`src/rtl/cnn_dma_arbiter_pkg.sv`:
```
// Shared types for the CNN-side DMA arbiter: transfer modes, request payload
// and FSM states.
package cnn_dma_pkg;

  localparam int unsigned DMA_ADDR_W = 16;
  localparam int unsigned DMA_DATA_W = 16;

  typedef enum logic [1:0] {
    DMA_RD_WIN    = 2'd0,
    DMA_WR_WORD   = 2'd1,
    DMA_RD_FILTER = 2'd2,
    DMA_RD_BIAS   = 2'd3
  } dma_mode_e;

  typedef struct packed {
    logic [DMA_ADDR_W-1:0] addr;
    logic [DMA_ADDR_W-1:0] offset;
    dma_mode_e             mode;
    logic [DMA_ADDR_W-1:0] filter_number;
    logic [DMA_DATA_W-1:0] wdata;
  } dma_req_t;

  typedef enum logic [1:0] {
    ST_IDLE    = 2'd0,
    ST_BUSY    = 2'd1,
    ST_RELEASE = 2'd2
  } arb_state_e;

  // Index of the set bit in a one-hot vector of up to 8 requesters.
  function automatic int unsigned onehot_idx(input logic [7:0] v);
    onehot_idx = 0;
    for (int unsigned i = 0; i < 8; i++) begin
      if (v[i]) onehot_idx = i;
    end
  endfunction

endpackage

```
`src/rtl/cnn_dma_arbiter_if.sv`:
```
// Requester-side and DMA-side handshake bundle of the arbiter.
// master = requesters/DMA model, slave = arbiter.
interface cnn_dma_arbiter_if #(
  parameter int unsigned N_REQ  = 3,
  parameter int unsigned ADDR_W = cnn_dma_pkg::DMA_ADDR_W,
  parameter int unsigned DATA_W = cnn_dma_pkg::DMA_DATA_W
);

  logic [N_REQ-1:0]             req_start;
  logic [N_REQ-1:0][ADDR_W-1:0] req_addr;
  logic [N_REQ-1:0][ADDR_W-1:0] req_offset;
  logic [N_REQ-1:0][1:0]        req_mode;
  logic [N_REQ-1:0][ADDR_W-1:0] req_filter_number;
  logic [N_REQ-1:0][DATA_W-1:0] req_wdata;
  logic [N_REQ-1:0]             req_finish;
  logic [N_REQ-1:0]             grant;

  logic              dma_start;
  logic              dma_finish;
  logic [ADDR_W-1:0] dma_start_address;
  logic [ADDR_W-1:0] dma_offset;
  logic [ADDR_W-1:0] dma_filter_number;
  logic [1:0]        dma_read_write_filter_bias;
  logic [DATA_W-1:0] dma_input_data;

  modport master (
    output req_start, req_addr, req_offset, req_mode, req_filter_number,
           req_wdata, dma_finish,
    input  req_finish, grant, dma_start, dma_start_address, dma_offset,
           dma_filter_number, dma_read_write_filter_bias, dma_input_data
  );

  modport slave (
    input  req_start, req_addr, req_offset, req_mode, req_filter_number,
           req_wdata, dma_finish,
    output req_finish, grant, dma_start, dma_start_address, dma_offset,
           dma_filter_number, dma_read_write_filter_bias, dma_input_data
  );

endinterface

```
`src/rtl/cnn_dma_arbiter_rr_pick.sv`:
```
// Combinational round-robin picker: first set request after i_last, wrapping.
module rr_pick #(
  parameter int unsigned N      = 3,
  parameter int unsigned LAST_W = (N > 1) ? $clog2(N) : 1
) (
  input  logic [N-1:0]      i_req,
  input  logic [LAST_W-1:0] i_last,
  output logic [N-1:0]      o_gnt_c,
  output logic              o_valid_c
);

  int unsigned w_idx;

  always_comb begin
    o_gnt_c   = '0;
    o_valid_c = 1'b0;
    w_idx     = 0;
    for (int unsigned k = 1; k <= N; k++) begin
      w_idx = (32'(i_last) + k) % N;
      if (!o_valid_c && i_req[LAST_W'(w_idx)]) begin
        o_gnt_c[LAST_W'(w_idx)] = 1'b1;
        o_valid_c               = 1'b1;
      end
    end
  end

endmodule

```
`src/rtl/cnn_dma_arbiter.sv`:
```
// Shares one DMA engine among N_REQ requesters with round-robin arbitration
// and a level start/finish handshake on both sides.
module cnn_dma_arbiter
  import cnn_dma_pkg::*;
#(
  parameter int unsigned N_REQ = 3
) (
  input logic              clk,
  input logic              reset,
  cnn_dma_arbiter_if.slave bus
);

  localparam int unsigned LAST_W = $clog2(N_REQ);

  arb_state_e         r_state;
  logic [LAST_W-1:0]  r_last;
  logic [LAST_W-1:0]  r_owner;
  logic [N_REQ-1:0]   r_grant;
  logic [N_REQ-1:0]   r_req_finish;
  logic               r_dma_start;
  dma_req_t           r_req;

  logic [N_REQ-1:0]   w_gnt;
  logic               w_valid;
  logic [LAST_W-1:0]  w_idx;

  rr_pick #(.N(N_REQ), .LAST_W(LAST_W)) u_pick (
    .i_req     (bus.req_start),
    .i_last    (r_last),
    .o_gnt_c   (w_gnt),
    .o_valid_c (w_valid)
  );

  assign w_idx = LAST_W'(onehot_idx(8'(w_gnt)));

  // Arbitration FSM; fields are latched once at grant so the DMA sees them stable.
  always_ff @(posedge clk or posedge reset) begin
    if (reset) begin
      r_state      <= ST_IDLE;
      r_last       <= LAST_W'(N_REQ - 1);
      r_owner      <= '0;
      r_grant      <= '0;
      r_req_finish <= '0;
      r_dma_start  <= 1'b0;
      r_req        <= '0;
    end else begin
      case (r_state)
        ST_IDLE: begin
          if (w_valid) begin
            r_grant             <= w_gnt;
            r_owner             <= w_idx;
            r_dma_start         <= 1'b1;
            r_req.addr          <= DMA_ADDR_W'(bus.req_addr[w_idx]);
            r_req.offset        <= DMA_ADDR_W'(bus.req_offset[w_idx]);
            r_req.mode          <= dma_mode_e'(bus.req_mode[w_idx]);
            r_req.filter_number <= DMA_ADDR_W'(bus.req_filter_number[w_idx]);
            r_req.wdata         <= DMA_DATA_W'(bus.req_wdata[w_idx]);
            r_state             <= ST_BUSY;
          end
        end
        ST_BUSY: begin
          if (bus.dma_finish) begin
            r_dma_start  <= 1'b0;
            r_req_finish <= r_grant;
            r_state      <= ST_RELEASE;
          end
        end
        ST_RELEASE: begin
          if (!bus.req_start[r_owner]) begin
            r_req_finish <= '0;
            r_grant      <= '0;
            r_last       <= r_owner;
            r_state      <= ST_IDLE;
          end
        end
        default: r_state <= ST_IDLE;
      endcase
    end
  end

  assign bus.grant                      = r_grant;
  assign bus.req_finish                 = r_req_finish;
  assign bus.dma_start                  = r_dma_start;
  assign bus.dma_start_address          = r_req.addr;
  assign bus.dma_offset                 = r_req.offset;
  assign bus.dma_filter_number          = r_req.filter_number;
  assign bus.dma_read_write_filter_bias = 2'(r_req.mode);
  assign bus.dma_input_data             = r_req.wdata;

endmodule
```
`src/flat_wrapper.sv`:
```
// flat-port wrapper written by rule: the top's interface ports become plain ports
module cnn_dma_arbiter_flat import cnn_dma_pkg::*;
#(
  parameter int unsigned N_REQ = 3
)
  (clk, reset, bus_req_start, bus_req_addr, bus_req_offset, bus_req_mode, bus_req_filter_number, bus_req_wdata, bus_dma_finish, bus_req_finish, bus_grant, bus_dma_start, bus_dma_start_address, bus_dma_offset, bus_dma_filter_number, bus_dma_read_write_filter_bias, bus_dma_input_data);
  cnn_dma_arbiter_if #(.N_REQ(N_REQ)) bus_i ();
  input logic clk;
  input logic reset;
  input wire logic [$bits(bus_i.req_start)-1:0] bus_req_start;
  input wire logic [$bits(bus_i.req_addr)-1:0] bus_req_addr;
  input wire logic [$bits(bus_i.req_offset)-1:0] bus_req_offset;
  input wire logic [$bits(bus_i.req_mode)-1:0] bus_req_mode;
  input wire logic [$bits(bus_i.req_filter_number)-1:0] bus_req_filter_number;
  input wire logic [$bits(bus_i.req_wdata)-1:0] bus_req_wdata;
  input wire logic [$bits(bus_i.dma_finish)-1:0] bus_dma_finish;
  output wire logic [$bits(bus_i.req_finish)-1:0] bus_req_finish;
  output wire logic [$bits(bus_i.grant)-1:0] bus_grant;
  output wire logic [$bits(bus_i.dma_start)-1:0] bus_dma_start;
  output wire logic [$bits(bus_i.dma_start_address)-1:0] bus_dma_start_address;
  output wire logic [$bits(bus_i.dma_offset)-1:0] bus_dma_offset;
  output wire logic [$bits(bus_i.dma_filter_number)-1:0] bus_dma_filter_number;
  output wire logic [$bits(bus_i.dma_read_write_filter_bias)-1:0] bus_dma_read_write_filter_bias;
  output wire logic [$bits(bus_i.dma_input_data)-1:0] bus_dma_input_data;
  assign bus_i.req_start = bus_req_start;
  assign bus_i.req_addr = bus_req_addr;
  assign bus_i.req_offset = bus_req_offset;
  assign bus_i.req_mode = bus_req_mode;
  assign bus_i.req_filter_number = bus_req_filter_number;
  assign bus_i.req_wdata = bus_req_wdata;
  assign bus_i.dma_finish = bus_dma_finish;
  assign bus_req_finish = bus_i.req_finish;
  assign bus_grant = bus_i.grant;
  assign bus_dma_start = bus_i.dma_start;
  assign bus_dma_start_address = bus_i.dma_start_address;
  assign bus_dma_offset = bus_i.dma_offset;
  assign bus_dma_filter_number = bus_i.dma_filter_number;
  assign bus_dma_read_write_filter_bias = bus_i.dma_read_write_filter_bias;
  assign bus_dma_input_data = bus_i.dma_input_data;
  cnn_dma_arbiter #(.N_REQ(N_REQ)) u_core (.clk(clk), .reset(reset), .bus(bus_i));
endmodule
```
`config.mk`:
```
export PLATFORM = ihp-sg13g2
export DESIGN_NAME = cnn_dma_arbiter_flat
export DESIGN_NICKNAME = d
export VERILOG_FILES = /design/src/rtl/cnn_dma_arbiter_pkg.sv /design/src/rtl/cnn_dma_arbiter_if.sv /design/src/rtl/cnn_dma_arbiter_rr_pick.sv /design/src/rtl/cnn_dma_arbiter.sv /design/src/flat_wrapper.sv
export SDC_FILE = /design/constraint.sdc
export NUM_CORES = 1
export LEC_CHECK = 0
export ABC_AREA = 1
export BUFFER_PORTS_ARGS = -buffer_cell sg13g2_buf_2
export CAP_MARGIN = 20
export CORE_ASPECT_RATIO = 1.75
export CORE_UTILIZATION = 49
export CTS_BUF_LIST = sg13g2_buf_16
export DETAILED_ROUTE_END_ITERATION = 8
export PLACE_DENSITY_LB_ADDON = 0.25
export SYNTH_ARGS = -nofsm -noshare
export SYNTH_HDL_FRONTEND = slang
export SYNTH_HIERARCHICAL = 1
export SYNTH_SLANG_ARGS = --single-unit
```
`constraint.sdc`:
```
create_clock -name clk -period 2.5 [get_ports clk]
set_input_delay 0.375 -clock clk [delete_from_list [all_inputs] [get_ports clk]]
set_output_delay 0.375 -clock clk [all_outputs]
set_load 0.01 [all_outputs]
```
---- Word-level counts from Yosys, hierarchy flattened ----
Cells that the tools add are included.
word-level totals
  input bits .............................. 204
  register bits after elaboration ......... 79
  output and inout bits ................... 73
  word-level logic and storage cells ...... 94
cells by class
  reductions and logical operators ........ 17
  divide/modulo/power cells ............... 3
  add/sub/neg operators ................... 3
  bitwise logic cells ..................... 3
  multiplexer cells ....................... 44
  $lt $le $gt $ge ......................... 8
  equal/unequal tests ..................... 5
operator list
  kind                                                                                  count
  16-bit binary-select mux with 2-bit select                                            4
  32-bit by 2-bit modulo with 32-bit output (second input constant)                     3
  16-bit two-way mux                                                                    4
  3-bit two-way mux                                                                     6
  2-bit by 3-bit < comparator with 1-bit output (second input constant)                 5
  1-bit two-way mux                                                                     13
  3-bit case mux with 2 select lines                                                    2
  3-bit AND reduction                                                                   4
  2-bit two-way mux                                                                     5
  1-bit binary-select mux with 2-bit select                                             4
  2-bit by 2-bit adder with 3-bit output (second input constant)                        2
  1-bit demux with 2-bit select                                                         3
  2-bit by 1-bit greater-or-equal comparator with 1-bit output (second input constant)  3
  2-bit inequality test (second input constant)                                         3
  3-bit OR                                                                              2
  2-bit case mux with 3 select lines                                                    1
  2-bit nonzero test                                                                    3
  1-bit logical AND                                                                     5
  2-bit binary-select mux with 2-bit select                                             1
  2-bit AND reduction                                                                   2
  2-bit by 1-bit adder with 3-bit output (second input constant)                        1
  2-bit by 1-bit equality test with 1-bit output (second input constant)                1
  2-bit equality test (second input constant)                                           1
  1-bit zero test                                                                       2
  other kinds (3)                                                                       3

---- Longest topological paths before layout ----
Gate-level depths: netlist (run 1).
  depth in word-level cells ............... 15
  depth in mapped cells ................... 17
  depth with buffers taken out ............ 14

---- By module ----
The synthesis (run 1) kept the hierarchy.
by module, submodules not included
  module           sequential area each (µm²)  area an instance (µm²)  cells each  instances
  cnn_dma_arbiter  3,870.1                     9,015.1                 571         1
  rr_pick          0.0                         362.9                   45          1

---- Least setup slack after synthesis (run 1) ----
No wires, ideal clock.
  path type ............................... input -> register
  start point ............................. input port bus_req_start[1]
  end point ............................... register u_core.r_req (netlist bit u_core/bus.dma_input_data[4])
  setup slack ............................. 1.144 ns
  buffers on the path ..................... 3
  data required time ...................... 2.372 ns
  arrival time ............................ 1.228 ns
  setup time .............................. 0.128 ns
  stages .................................. 15
  cell sequence ........................... inv_1 -> nor2_1 -> nor2_1 -> nand2_2 -> nand2_2 -> nor2b_1 -> nor2b_1 -> nand2_1 -> buf_8 -> buf_16 -> buf_8 -> nand2b_1 -> o21ai_1 -> nand2b_1 -> a22oi_1
between the ends
  word-level cells in the longest chain between the ends .. 13
  elaborated cells on any way between the ends .. 23
  classes of those cells .................. mux: 16; bitwise: 2; reduce/logical: 5
RTL lines
  element                                         line                           source
  from (decl)                                     flat_wrapper.sv:10             input wire logic [$bits(bus_i.req_start)-1:0] bus_req_start;
  1-bit binary-select mux with 2-bit select       cnn_dma_arbiter_rr_pick.sv:20  if (!o_valid_c && i_req[LAST_W'(w_idx)]) begin
  1-bit two-way mux (implied by the code)         cnn_dma_arbiter_rr_pick.sv:20
  1-bit two-way mux                               cnn_dma_arbiter_rr_pick.sv:20
  1-bit zero test                                 cnn_dma_arbiter_rr_pick.sv:20
  1-bit logical AND                               cnn_dma_arbiter_rr_pick.sv:20
  1-bit two-way mux                               cnn_dma_arbiter_rr_pick.sv:20
  1-bit zero test                                 cnn_dma_arbiter_rr_pick.sv:20
  1-bit logical AND                               cnn_dma_arbiter_rr_pick.sv:20
  3-bit two-way mux (*)                           cnn_dma_arbiter_rr_pick.sv:20
  named net u_core.w_gnt[1]                       cnn_dma_arbiter.sv:23          logic [N_REQ-1:0] w_gnt;
  1-bit two-way mux (*)                           cnn_dma_arbiter_pkg.sv:33      if (v[i]) onehot_idx = i;
  2-bit two-way mux (*)                           cnn_dma_arbiter_pkg.sv:33
  16-bit binary-select mux with 2-bit select (*)  cnn_dma_arbiter.sv:57          r_req.wdata <= DMA_DATA_W'(bus.req_wdata[w_idx]);
  16-bit two-way mux (implied by the code) (*)    cnn_dma_arbiter.sv:57
  to (decl)                                       cnn_dma_arbiter.sv:21          dma_req_t r_req;
The timed path passes the listed nets; every way through them passes the cells marked *. The select of a mux whose other input is x is not followed.
A chain may end at the register's enable or synchronous reset.

---- Worst setup path in the final report (run 1) ----
  start point ............................. register u_core.r_last[1]
  end point ............................... register u_core.r_req (netlist bit u_core/bus.dma_filter_number[14])
between the ends
  elaborated cells on any way between the ends .. 44
  classes of those cells .................. add/sub: 3; div: 3; order compare: 6; mux: 22; bitwise: 2; reduce/logical: 8
RTL lines
  element                                                                                            line                                                          source
  from (decl)                                                                                        cnn_dma_arbiter.sv:16                                         logic [LAST_W-1:0] r_last;
  from (signal assigned)                                                                             cnn_dma_arbiter.sv:40                                         r_last <= LAST_W'(N_REQ - 1);
  from (signal assigned)                                                                             cnn_dma_arbiter.sv:72                                         r_last <= r_owner;
  2-bit by 1-bit adder with 3-bit output                                                             cnn_dma_arbiter_rr_pick.sv:19                                 w_idx = (32'(i_last) + k) % N;
  32-bit by 2-bit modulo with 32-bit output                                                          cnn_dma_arbiter_rr_pick.sv:19
  2-bit by 3-bit < comparator with 1-bit output (implied by the code), or another cell as far along  cnn_dma_arbiter_rr_pick.sv:21                                 o_gnt_c[LAST_W'(w_idx)] = 1'b1;
  1-bit logical AND (implied by the code) or 1-bit two-way mux (tied branches)                       cnn_dma_arbiter_rr_pick.sv:21, cnn_dma_arbiter_rr_pick.sv:20
  1-bit two-way mux (on tied branches)                                                               cnn_dma_arbiter_rr_pick.sv:21, cnn_dma_arbiter_rr_pick.sv:20
  1-bit demux with 2-bit select or 1-bit zero test (tied branches)                                   cnn_dma_arbiter_rr_pick.sv:21, cnn_dma_arbiter_rr_pick.sv:20
  3-bit two-way mux or 1-bit logical AND (tied branches)                                             cnn_dma_arbiter_rr_pick.sv:20
  3-bit OR (no line) or 1-bit two-way mux (tied branches)                                            -
  3-bit two-way mux or 1-bit zero test (tied branches)                                               cnn_dma_arbiter_rr_pick.sv:20
  3-bit OR (no line) or 1-bit logical AND (tied branches)                                            -
  3-bit two-way mux (*)                                                                              cnn_dma_arbiter_rr_pick.sv:20
  named net u_core.w_gnt[2]                                                                          cnn_dma_arbiter.sv:23
  2-bit two-way mux (*)                                                                              cnn_dma_arbiter_pkg.sv:33
  16-bit binary-select mux with 2-bit select (*)                                                     cnn_dma_arbiter.sv:56                                         r_req.filter_number <= DMA_ADDR_W'(bus.req_filter_number[w_idx]);
  16-bit two-way mux (implied by the code) (*)                                                       cnn_dma_arbiter.sv:56
Marks and branches as above.

==> results.yml, run 1 <==
floorplan:
  top_level_ports: 277
  core_region_area_um2: 18900
  placementRows: 48
  dieHeight_um: 218
  initial_utilization_pct: 49.6
  chipWidth_um: 140
  fp.dieArea_um2: 30400
  nWellTaps: 0
job:
  cap_violations: 0
clock_network:
  cts_hold_buffers: 0
  clk_latency_ps: 210
  cts_buffers: 17
  clkTransAtPathRegs_ps: 20
  post_cts_resized: 0
  cts_max_path_buffers: 2
  cts.htree.levels: 4
  postCtsSetupBuffers: 0
  tritoncts: "built"
  tritoncts_num_sinks: 79
  cts-root-buf: "sg13g2_buf_16"
critical_path:
  timing.critical_path.to_type: "flop"
  worst_case_register_to_register_setup_slack_ps: 480
  worst_r2r_startpoint: "u_core/r_last[1]"
  critical_path.max_fanout: 8
  setup_crit_path_kind: "reg2reg"
  timing.reg2reg.worst_path_depth: 13
  kind_of_start_point_of_the_critical_path: "flop"
  worst_ep_required_time_ps: 2580
  cp.arrival_ps: 2100
  worst_r2r_endpoint: "u_core/bus.dma_filter_number[14]"
sta:
  worst_hold_slack_ps: 294
  hold_viol_final: 0
  worst_slew_margin_rel_pct: 86.3
  final-setup-viol-count: 0
  max_freq_mhz: 494
  max_slew_vio_count: 0
  layout_worst_path_cycle_share_pct: 80.9
  fanout_violations: 1
  setup_total_negative_slack_ps: 0
  skew_ps: 3.49
  worst-slew-pin-transition_ps: 344
  timing.final.crit_period_ps: 2020
  setup_repair_after_global_routing_missed_its_margin: "no"
yosys:
  synth.distinct_cells: 25
  synthesis.area_um2: 9380
  ys_seq_area_share_pct: 41.3
  syn_area_per_cell_um2: 15.2
  postSynthRegisterBits: 79
  synth_warnings: 5
  synth_fp_nets: 820
  synthesis.instances: 616
finish:
  drive_gt1_share_pct: 37.9
  regArea_um2: 3870
  antenna_diode_count: 0
  layout_commonest_cell: "sg13g2_buf_2"
  final_design_area_no_fill_um2: 12300
  final_cells: 951
  final_core_utilization_pct: 65.3
  final_nets: 1156
  area_growth_syn_to_layout_pct: 31.6
  multi_input_comb_area_um2: 4040
  filler_cell_count: 1013
  most-common-layout-cells: "280 x sg13g2_buf_2, 132 x sg13g2_nand2b_1, 82 x sg13g2_buf_1"
global_routing:
  first_global_vias: 5426
  wire_length_of_the_first_global_routing_pass_um: 37200
  grtUsageTotal_pct: 11.1
  global_route_overflow: 0
  grt_antenna_before_repair: 0
  pin_count_of_the_biggest_net_entering_global_routing: 17
min_path:
  min-delay-start: "u_core/bus.dma_start_address[3]"
  type_of_the_worst_min_delay_path: "reg2reg"
  whs_endpoint: "u_core/bus.dma_start_address[3]"
  hold_path_depth: 2
placement:
  place.port_buffers: 276
  hpwlAfterDp_um: 21200
  finalWeightedCongestion: 0.627
  placed_cells_incl_taps: 933
  placed_cell_area_um2: 11600
routing:
  ant_nets: 0
  post_drt_via_cell_ratio: 5.72
  postRouteWirelength_um: 25100
  remaining_drc_errors: 0
  detail_route.wl_per_cell_um: 26.4
  vias: 5440
  drt_first_pass_iters: 4
  drt_first_iter_violations: 310
pwr:
  cellLeakagePower_uw: 0.500
  ir_worst_vdd_uv: 10000
  power_density_nw_per_um2: 632
run_status:
  violations: "max-fanout violations"
  status: "complete, but fails checks"
==> layer usage <==
metal	track usage (%)	vias to the layer above	wire length, um
Metal1	-	2777	-
Metal4	0.272	0	1060
Metal5	0	-	0
Metal3	16.2	187	10500
Metal2	29.6	2476	13500
==> sequential cells by signal, summed over array words and instances, names as in the netlist <==
signal and flops:
u_core/r_state 2, u_core/bus.dma_start_address 16, u_core/bus.dma_offset 16, u_core/bus.grant 3
u_core/bus.req_finish 3, u_core/r_last 2, u_core/r_owner 2, u_core/bus.dma_filter_number 16
u_core/bus.dma_read_write_filter_bias 2, u_core/bus.dma_input_data 16, u_core/bus.dma_start 1
==> where the power goes <==
group	switching, uW	internal [uW]
Sequential	210	2580
Combinational	2120	1520
Clock	398	980
Total	2730	5070
==> area by class of cell <==
cell class | instances | share of cell area (%)
multi-input combinational | 406 | 32.7
inverter | 84 | 3.90
sequential | 79 | 31.4
clock buffer | 17 | 6.25
timing repair buffer | 364 | 25.7
clock inverter | 1 | 0.0441
==> cell usage after synthesis (all sizes together) <==
cell,number,area (um^2)
nand2b,132,1200
inv,84,481
dfrbpq,79,3870
o21ai,70,635
a21oi,66,871
a22oi,66,716
buf,47,989
nand2,35,269
nand3,17,154
nor2,8,61.7
nor2b,7,63.5
a21o,2,25.4
nor3,1,16.3
xnor2,1,14.5
xor2,1,14.5
==> worst max path at each step <==
stage	endpoint	slack, ps	cells after the start	start
2_1_floorplan	u_core/bus.dma_filter_number[0]	550	1	reset
3_3_place_gp	u_core/bus.dma_filter_number[11]	560	13	bus_req_start[1]
3_5_place_dp	u_core/bus.dma_filter_number[12]	440	13	bus_req_start[1]
4_1_cts	u_core/bus.dma_filter_number[10]	490	14	u_core/r_last[1]
5_1_grt	u_core/bus.dma_filter_number[14]	290	13	u_core/r_last[1]
6_report	u_core/bus.dma_filter_number[14]	480	13	u_core/r_last[1]
==> kinds of logic after synthesis <==
kind of cell | count (synthesis) | share of synthesized area, %
compound gates | 204 | 24.0
simple gates | 200 | 18.8
buf+inv | 131 | 15.7
flops | 79 | 41.3
xor+xnor | 2 | 0.310
==> through the flow <==
stage	total power (uW)	worst slack, ps
finish	7800	478
global route	8300	286
CTS	7820	493
detailed placement	6420	441
global placement	6260	562
floorplan	5780	546
==> worst max-delay path, cell delays in order (launching register included) <==
cell and delay (ps):
sg13g2_dfrbpq_1 170, sg13g2_inv_1 110, sg13g2_xnor2_1 230, sg13g2_nand2_1 110
sg13g2_nand2_2 70, sg13g2_nand2_2 60, sg13g2_nor2b_1 70, sg13g2_nor2b_1 40
sg13g2_nand2_1 100, sg13g2_buf_1 190, sg13g2_buf_1 230, sg13g2_buf_1 290
sg13g2_a21oi_2 100, sg13g2_a22oi_1 100
Power figures use the tool's default switching activity.
==> run 2, diff against run 1 <==
- clock period: 2.5 -> 2.1 ns (I/O delays scaled with it)
==> results.yml, run 2 (synthesized netlist as in run 1, its figures left out) <==
floorplan:
  top_level_ports: 277
  chipWidth_um: 140
  core_region_area_um2: 18900
  dieHeight_um: 218
  nWellTaps: 0
  placementRows: 48
  initial_utilization_pct: 49.6
  fp.dieArea_um2: 30400
pwr:
  cellLeakagePower_uw: 0.498
  power_density_nw_per_um2: 757
  ir_worst_vdd_uv: 22900
  totalPowerFinal_uw: 9410
placement:
  finalWeightedCongestion: 0.625
  hpwlAfterDp_um: 21200
  place.port_buffers: 276
min_path:
  min-delay-start: "u_core/bus.req_finish[0]"
  type_of_the_worst_min_delay_path: "reg2reg"
clock_network:
  cts_max_path_buffers: 2
  cts.htree.levels: 4
  clkTransAtPathRegs_ps: 20
  clk_latency_ps: 210
  post_cts_resized: 0
  cts_buffers: 17
  tritoncts: "built"
  cts-root-buf: "sg13g2_buf_16"
  tritoncts_num_sinks: 79
  cts_hold_buffers: 0
  postCtsSetupBuffers: 0
finish:
  final_nets: 1157
  layout_commonest_cell: "sg13g2_buf_2"
  most-common-layout-cells: "284 x sg13g2_buf_2, 132 x sg13g2_nand2b_1, 80 x sg13g2_inv_1"
  antenna_diode_count: 0
  area_growth_syn_to_layout_pct: 32.5
  drive_gt1_share_pct: 38.7
critical_path:
  critical_path.max_fanout: 8
  setup_crit_path_kind: "reg2reg"
  critical_path.startpoint: "u_core/r_last[1]"
  worst_case_register_to_register_setup_slack_ps: 290
  cp.arrival_ps: 1890
  worst_r2r_startpoint: "u_core/r_last[1]"
  timing.critical_path.to_type: "flop"
  kind_of_start_point_of_the_critical_path: "flop"
  worst_ep_required_time_ps: 2180
sta:
  max_slew_vio_count: 0
  setup_repair_after_global_routing_missed_its_margin: "no"
  max_freq_mhz: 552
  fanout_violations: 1
  final-setup-viol-count: 0
  layout_worst_path_cycle_share_pct: 86.3
  worst_slew_margin_rel_pct: 83.6
  skew_ps: 4.41
  setup_total_negative_slack_ps: 0
  worst-slew-pin-transition_ps: 411
  hold_viol_final: 0
  timing.final.crit_period_ps: 1810
routing:
  drt_first_iter_violations: 310
  drt_first_pass_iters: 4
  detail_route.wl_per_cell_um: 26.2
  detail_route.wirelength.metal2_um: 13500
  postRouteWirelength_um: 24900
  remaining_drc_errors: 0
  ant_nets: 0
  detailroute.wirelength.metal4_um: 1080
  dr_wl_metal3_um: 10400
  post_drt_via_cell_ratio: 5.63
  vias: 5356
global_routing:
  wire_length_of_the_first_global_routing_pass_um: 37200
  grtUsageTotal_pct: 11.0
  pin_count_of_the_biggest_net_entering_global_routing: 17
  first_global_vias: 5422
  global_route_overflow: 0
  grt_antenna_before_repair: 0
job:
  cap_violations: 0
run_status:
  status: "complete, but fails checks"
  violations: "max-fanout violations"
run 2: cell count changes in the layout (fill, tap and decap cells not counted), sizes merged:
cell  delta
buf      +1
run 2: worst max-delay path, stage by stage (launching register included):
cell	delay, ps
sg13g2_dfrbpq_1	170
sg13g2_inv_1	100
sg13g2_xnor2_1	220
sg13g2_nand2_1	100
sg13g2_nand2_2	70
sg13g2_nand2_2	70
sg13g2_nor2b_1	60
sg13g2_nor2b_1	40
sg13g2_nand2_1	100
sg13g2_buf_8	120
sg13g2_buf_1	150
sg13g2_buf_1	190
sg13g2_nand2b_1	90
sg13g2_o21ai_1	50
sg13g2_nand2b_1	90
sg13g2_a22oi_1	50
run 2: per-layer routing:
layer	global-route usage (%)	share of wire [%]	up-vias
Metal5	0	0	-
Metal4	0.317	4.3	0
Metal3	16.1	42	168
Metal2	29.0	54	2412
Metal1	-	-	2776
run 2: path summary, 6_finish.rpt:
kind / end / depth (start not counted)
hold / removal: u_core/bus.req_finish[0] / 2
min in group asynchronous: u_core/bus.dma_start_address[0] / 3
setup reg to reg: u_core/bus.dma_offset[1] / 15
max in group asynchronous: u_core/bus.dma_filter_number[1] / 4
setup / recovery: u_core/bus.dma_offset[1] / 15
hold reg to reg: u_core/bus.req_finish[0] / 2
run 2: metrics by stage:
stage | cell area (um^2) | util (%) | instances | hold WS (ps) | setup WS (ps)
2_1_floorplan | 9380 | - | 616 | 268 | 206
3_3_place_gp | 11700 | 61.7 | 934 | 282 | 357
3_5_place_dp | 11700 | 61.7 | 934 | 288 | 282
4_1_cts | 12400 | 65.8 | 952 | 291 | 301
5_1_grt | 12400 | 65.8 | 952 | 293 | 122
6_report | 12400 | 65.8 | 952 | 289 | 287
run 2: power by group:
group | switching [uW] | total, uW | internal [uW]
logic | 2540 | 4450 | 1910
clock network | 468 | 1640 | 1170
registers | 248 | 3320 | 3070
run 2: final cells by class:
type | instances | area (um^2)
Timing Repair Buffer | 365 | 3260
Clock buffer | 17 | 771
Fill cell | 989 | 6470
Clock inverter | 1 | 5.44
Inverter | 84 | 481
Multi-Input combinational cell | 406 | 4040
Sequential cell | 79 | 3870
==> run 3, diff against run 2 <==
- CORE_UTILIZATION: 49 -> 40
==> results.yml, run 3 (synthesized netlist as in run 1, its figures left out) <==
routing:
  dr_wl_metal3_um: 10300
  drt_first_iter_violations: 247
  ant_nets: 0
  remaining_drc_errors: 0
  detail_route.wirelength.metal2_um: 13600
  post_drt_via_cell_ratio: 5.26
  detailroute.wirelength.metal4_um: 485
  vias: 5037
  detail_route.wl_per_cell_um: 25.4
  postRouteWirelength_um: 24300
  drt_first_pass_iters: 4
run_status:
  status: "complete, but fails checks"
  violations: "max-fanout violations"
pwr:
  clock_power_share_pct: 17.8
  ir_worst_vdd_uv: 10900
  pwr-share-seq_pct: 35.8
  power_density_nw_per_um2: 744
  combPwrFrac_pct: 46.5
  total_switching_power_uw: 3170
  cellLeakagePower_uw: 0.742
  p_int_uw: 6050
  proportion_of_total_power_due_to_net_switching_pct: 34.4
sta:
  max_freq_mhz: 566
  setup_total_negative_slack_ps: 0
  layout_worst_path_cycle_share_pct: 84.1
  fanout_violations: 1
  timing.final.crit_period_ps: 1770
  hold_viol_final: 0
  final-setup-viol-count: 0
  max_slew_vio_count: 0
  worst-slew-pin-transition_ps: 403
  skew_ps: 8.11
  worst_slew_margin_rel_pct: 83.9
  setup_repair_after_global_routing_missed_its_margin: "no"
floorplan:
  dieHeight_um: 238
  fp.dieArea_um2: 35800
  initial_utilization_pct: 40.6
  top_level_ports: 277
  core_region_area_um2: 23100
  chipWidth_um: 151
  placementRows: 53
  nWellTaps: 0
global_routing:
  grt_antenna_before_repair: 0
  pin_count_of_the_biggest_net_entering_global_routing: 17
  wire_length_of_the_first_global_routing_pass_um: 35600
  first_global_vias: 5267
  grtUsageTotal_pct: 8.96
  global_route_overflow: 0
critical_path:
  worst_path_max_delay_cell: "sg13g2_xnor2_1"
  worst_ep_required_time_ps: 2190
  buffers_plus_inverters_on_the_worst_setup_path: 4
  kind_of_start_point_of_the_critical_path: "flop"
  critical_path.top_delay_family: "simple AND/OR/NAND/NOR gates"
  delay_of_the_slowest_critical_path_stage_ps: 200
  critical-path-top-cell-by-count: "sg13g2_buf_1"
  critical_path.max_fanout: 8
  timing.critical_path.to_type: "flop"
  worstPathCellList: "inv_1 -> xnor2_1 -> nand2_1 -> nand2_2 -> nand2_2 -> nor2b_1 -> nor2b_1 -> nand2_1 -> buf_1 -> buf_1 -> buf_1 -> nand2b_1 -> o21ai_1 -> nand2b_1 -> a22oi_1"
  setup_crit_path_kind: "reg2reg"
  cp.arrival_ps: 1860
finish:
  area_growth_syn_to_layout_pct: 32.0
  drive_gt1_share_pct: 38.3
  final_core_utilization_pct: 53.7
  final_nets: 1163
  layout_commonest_cell: "sg13g2_buf_2"
  antenna_diode_count: 0
  most-common-layout-cells: "289 x sg13g2_buf_2, 132 x sg13g2_nand2b_1, 82 x sg13g2_buf_1"
  filler_cell_count: 1411
clock_network:
  postCtsSetupBuffers: 0
  tritoncts_num_sinks: 79
  cts_hold_buffers: 0
  cts-root-buf: "sg13g2_buf_16"
  tritoncts: "built"
  cts_buffers: 17
  cts.htree.levels: 4
  post_cts_resized: 0
  clk_latency_ps: 220
  clkTransAtPathRegs_ps: 20
  cts_max_path_buffers: 2
job:
  cap_violations: 0
placement:
  place.port_buffers: 276
  hpwlAfterDp_um: 20900
  finalWeightedCongestion: 0.587
min_path:
  type_of_the_worst_min_delay_path: "reg2reg"
run 3: worst register-to-register path, stage delays in order (launching register included):
cell,delay [ps]
sg13g2_dfrbpq_1,170
sg13g2_inv_1,90
sg13g2_xnor2_1,200
sg13g2_nand2_1,100
sg13g2_nand2_2,60
sg13g2_nand2_2,60
sg13g2_nor2b_1,60
sg13g2_nor2b_1,40
sg13g2_nand2_1,90
sg13g2_buf_1,170
sg13g2_buf_1,150
sg13g2_buf_1,170
sg13g2_nand2b_1,80
sg13g2_o21ai_1,40
sg13g2_nand2b_1,90
sg13g2_a22oi_1,50
run 3: cell type report:
class	count	area [um^2]	share of cell area, %
Clock buffer	17	771	6.23
Clock inverter	1	5.44	0.0439
Inverter	84	481	3.88
Multi-Input combinational cell	406	4040	32.6
Sequential cell	79	3870	31.2
Timing Repair Buffer	371	3220	26.0
run 3: power groups by stage:
stage                     clock network (uW)  registers (uW)  logic, uW
after floorplan                            0            3420       3460
after global placement                     0            3300       4290
after detailed placement                   0            3310       4310
after CTS                               1660            3310       4320
after global routing                    1720            3350       4800
final                                   1640            3300       4280
run 3: stage by stage:
stage                     instance area (um^2)  hold WS (ps)  worst slack, ps  total power [uW]  std cells
after floorplan                           9380           268              206              6880        616
after global placement                   11600           280              314              7590        940
after detailed placement                 11600           287              296              7630        940
after CTS                                12400           285              327              9290        958
after global routing                     12400           275              166              9870        958
final                                    12400           293              335              9220        958
run 3: final timing paths:
path | from | endpoint | slack, ps | depth (start not counted)
hold reg to reg | u_core/bus.dma_start_address[7] | u_core/bus.dma_start_address[7] | 290 | 2
min in group asynchronous | reset | u_core/bus.dma_filter_number[0] | 560 | 3
hold / removal | u_core/bus.dma_start_address[7] | u_core/bus.dma_start_address[7] | 290 | 2
setup / recovery | u_core/r_last[1] | u_core/bus.dma_filter_number[12] | 330 | 15
max in group asynchronous | reset | u_core/bus.dma_filter_number[11] | 1140 | 5
setup reg to reg | u_core/r_last[1] | u_core/bus.dma_filter_number[12] | 330 | 15
run 3: metal layers:
layer	part of all wire [%]	GRT usage [%]	up-vias
Metal1	-	-	2785
Metal2	56	23.2	2180
Metal3	42	13.5	70
Metal4	2.0	0	2
Metal5	0.016	0	-
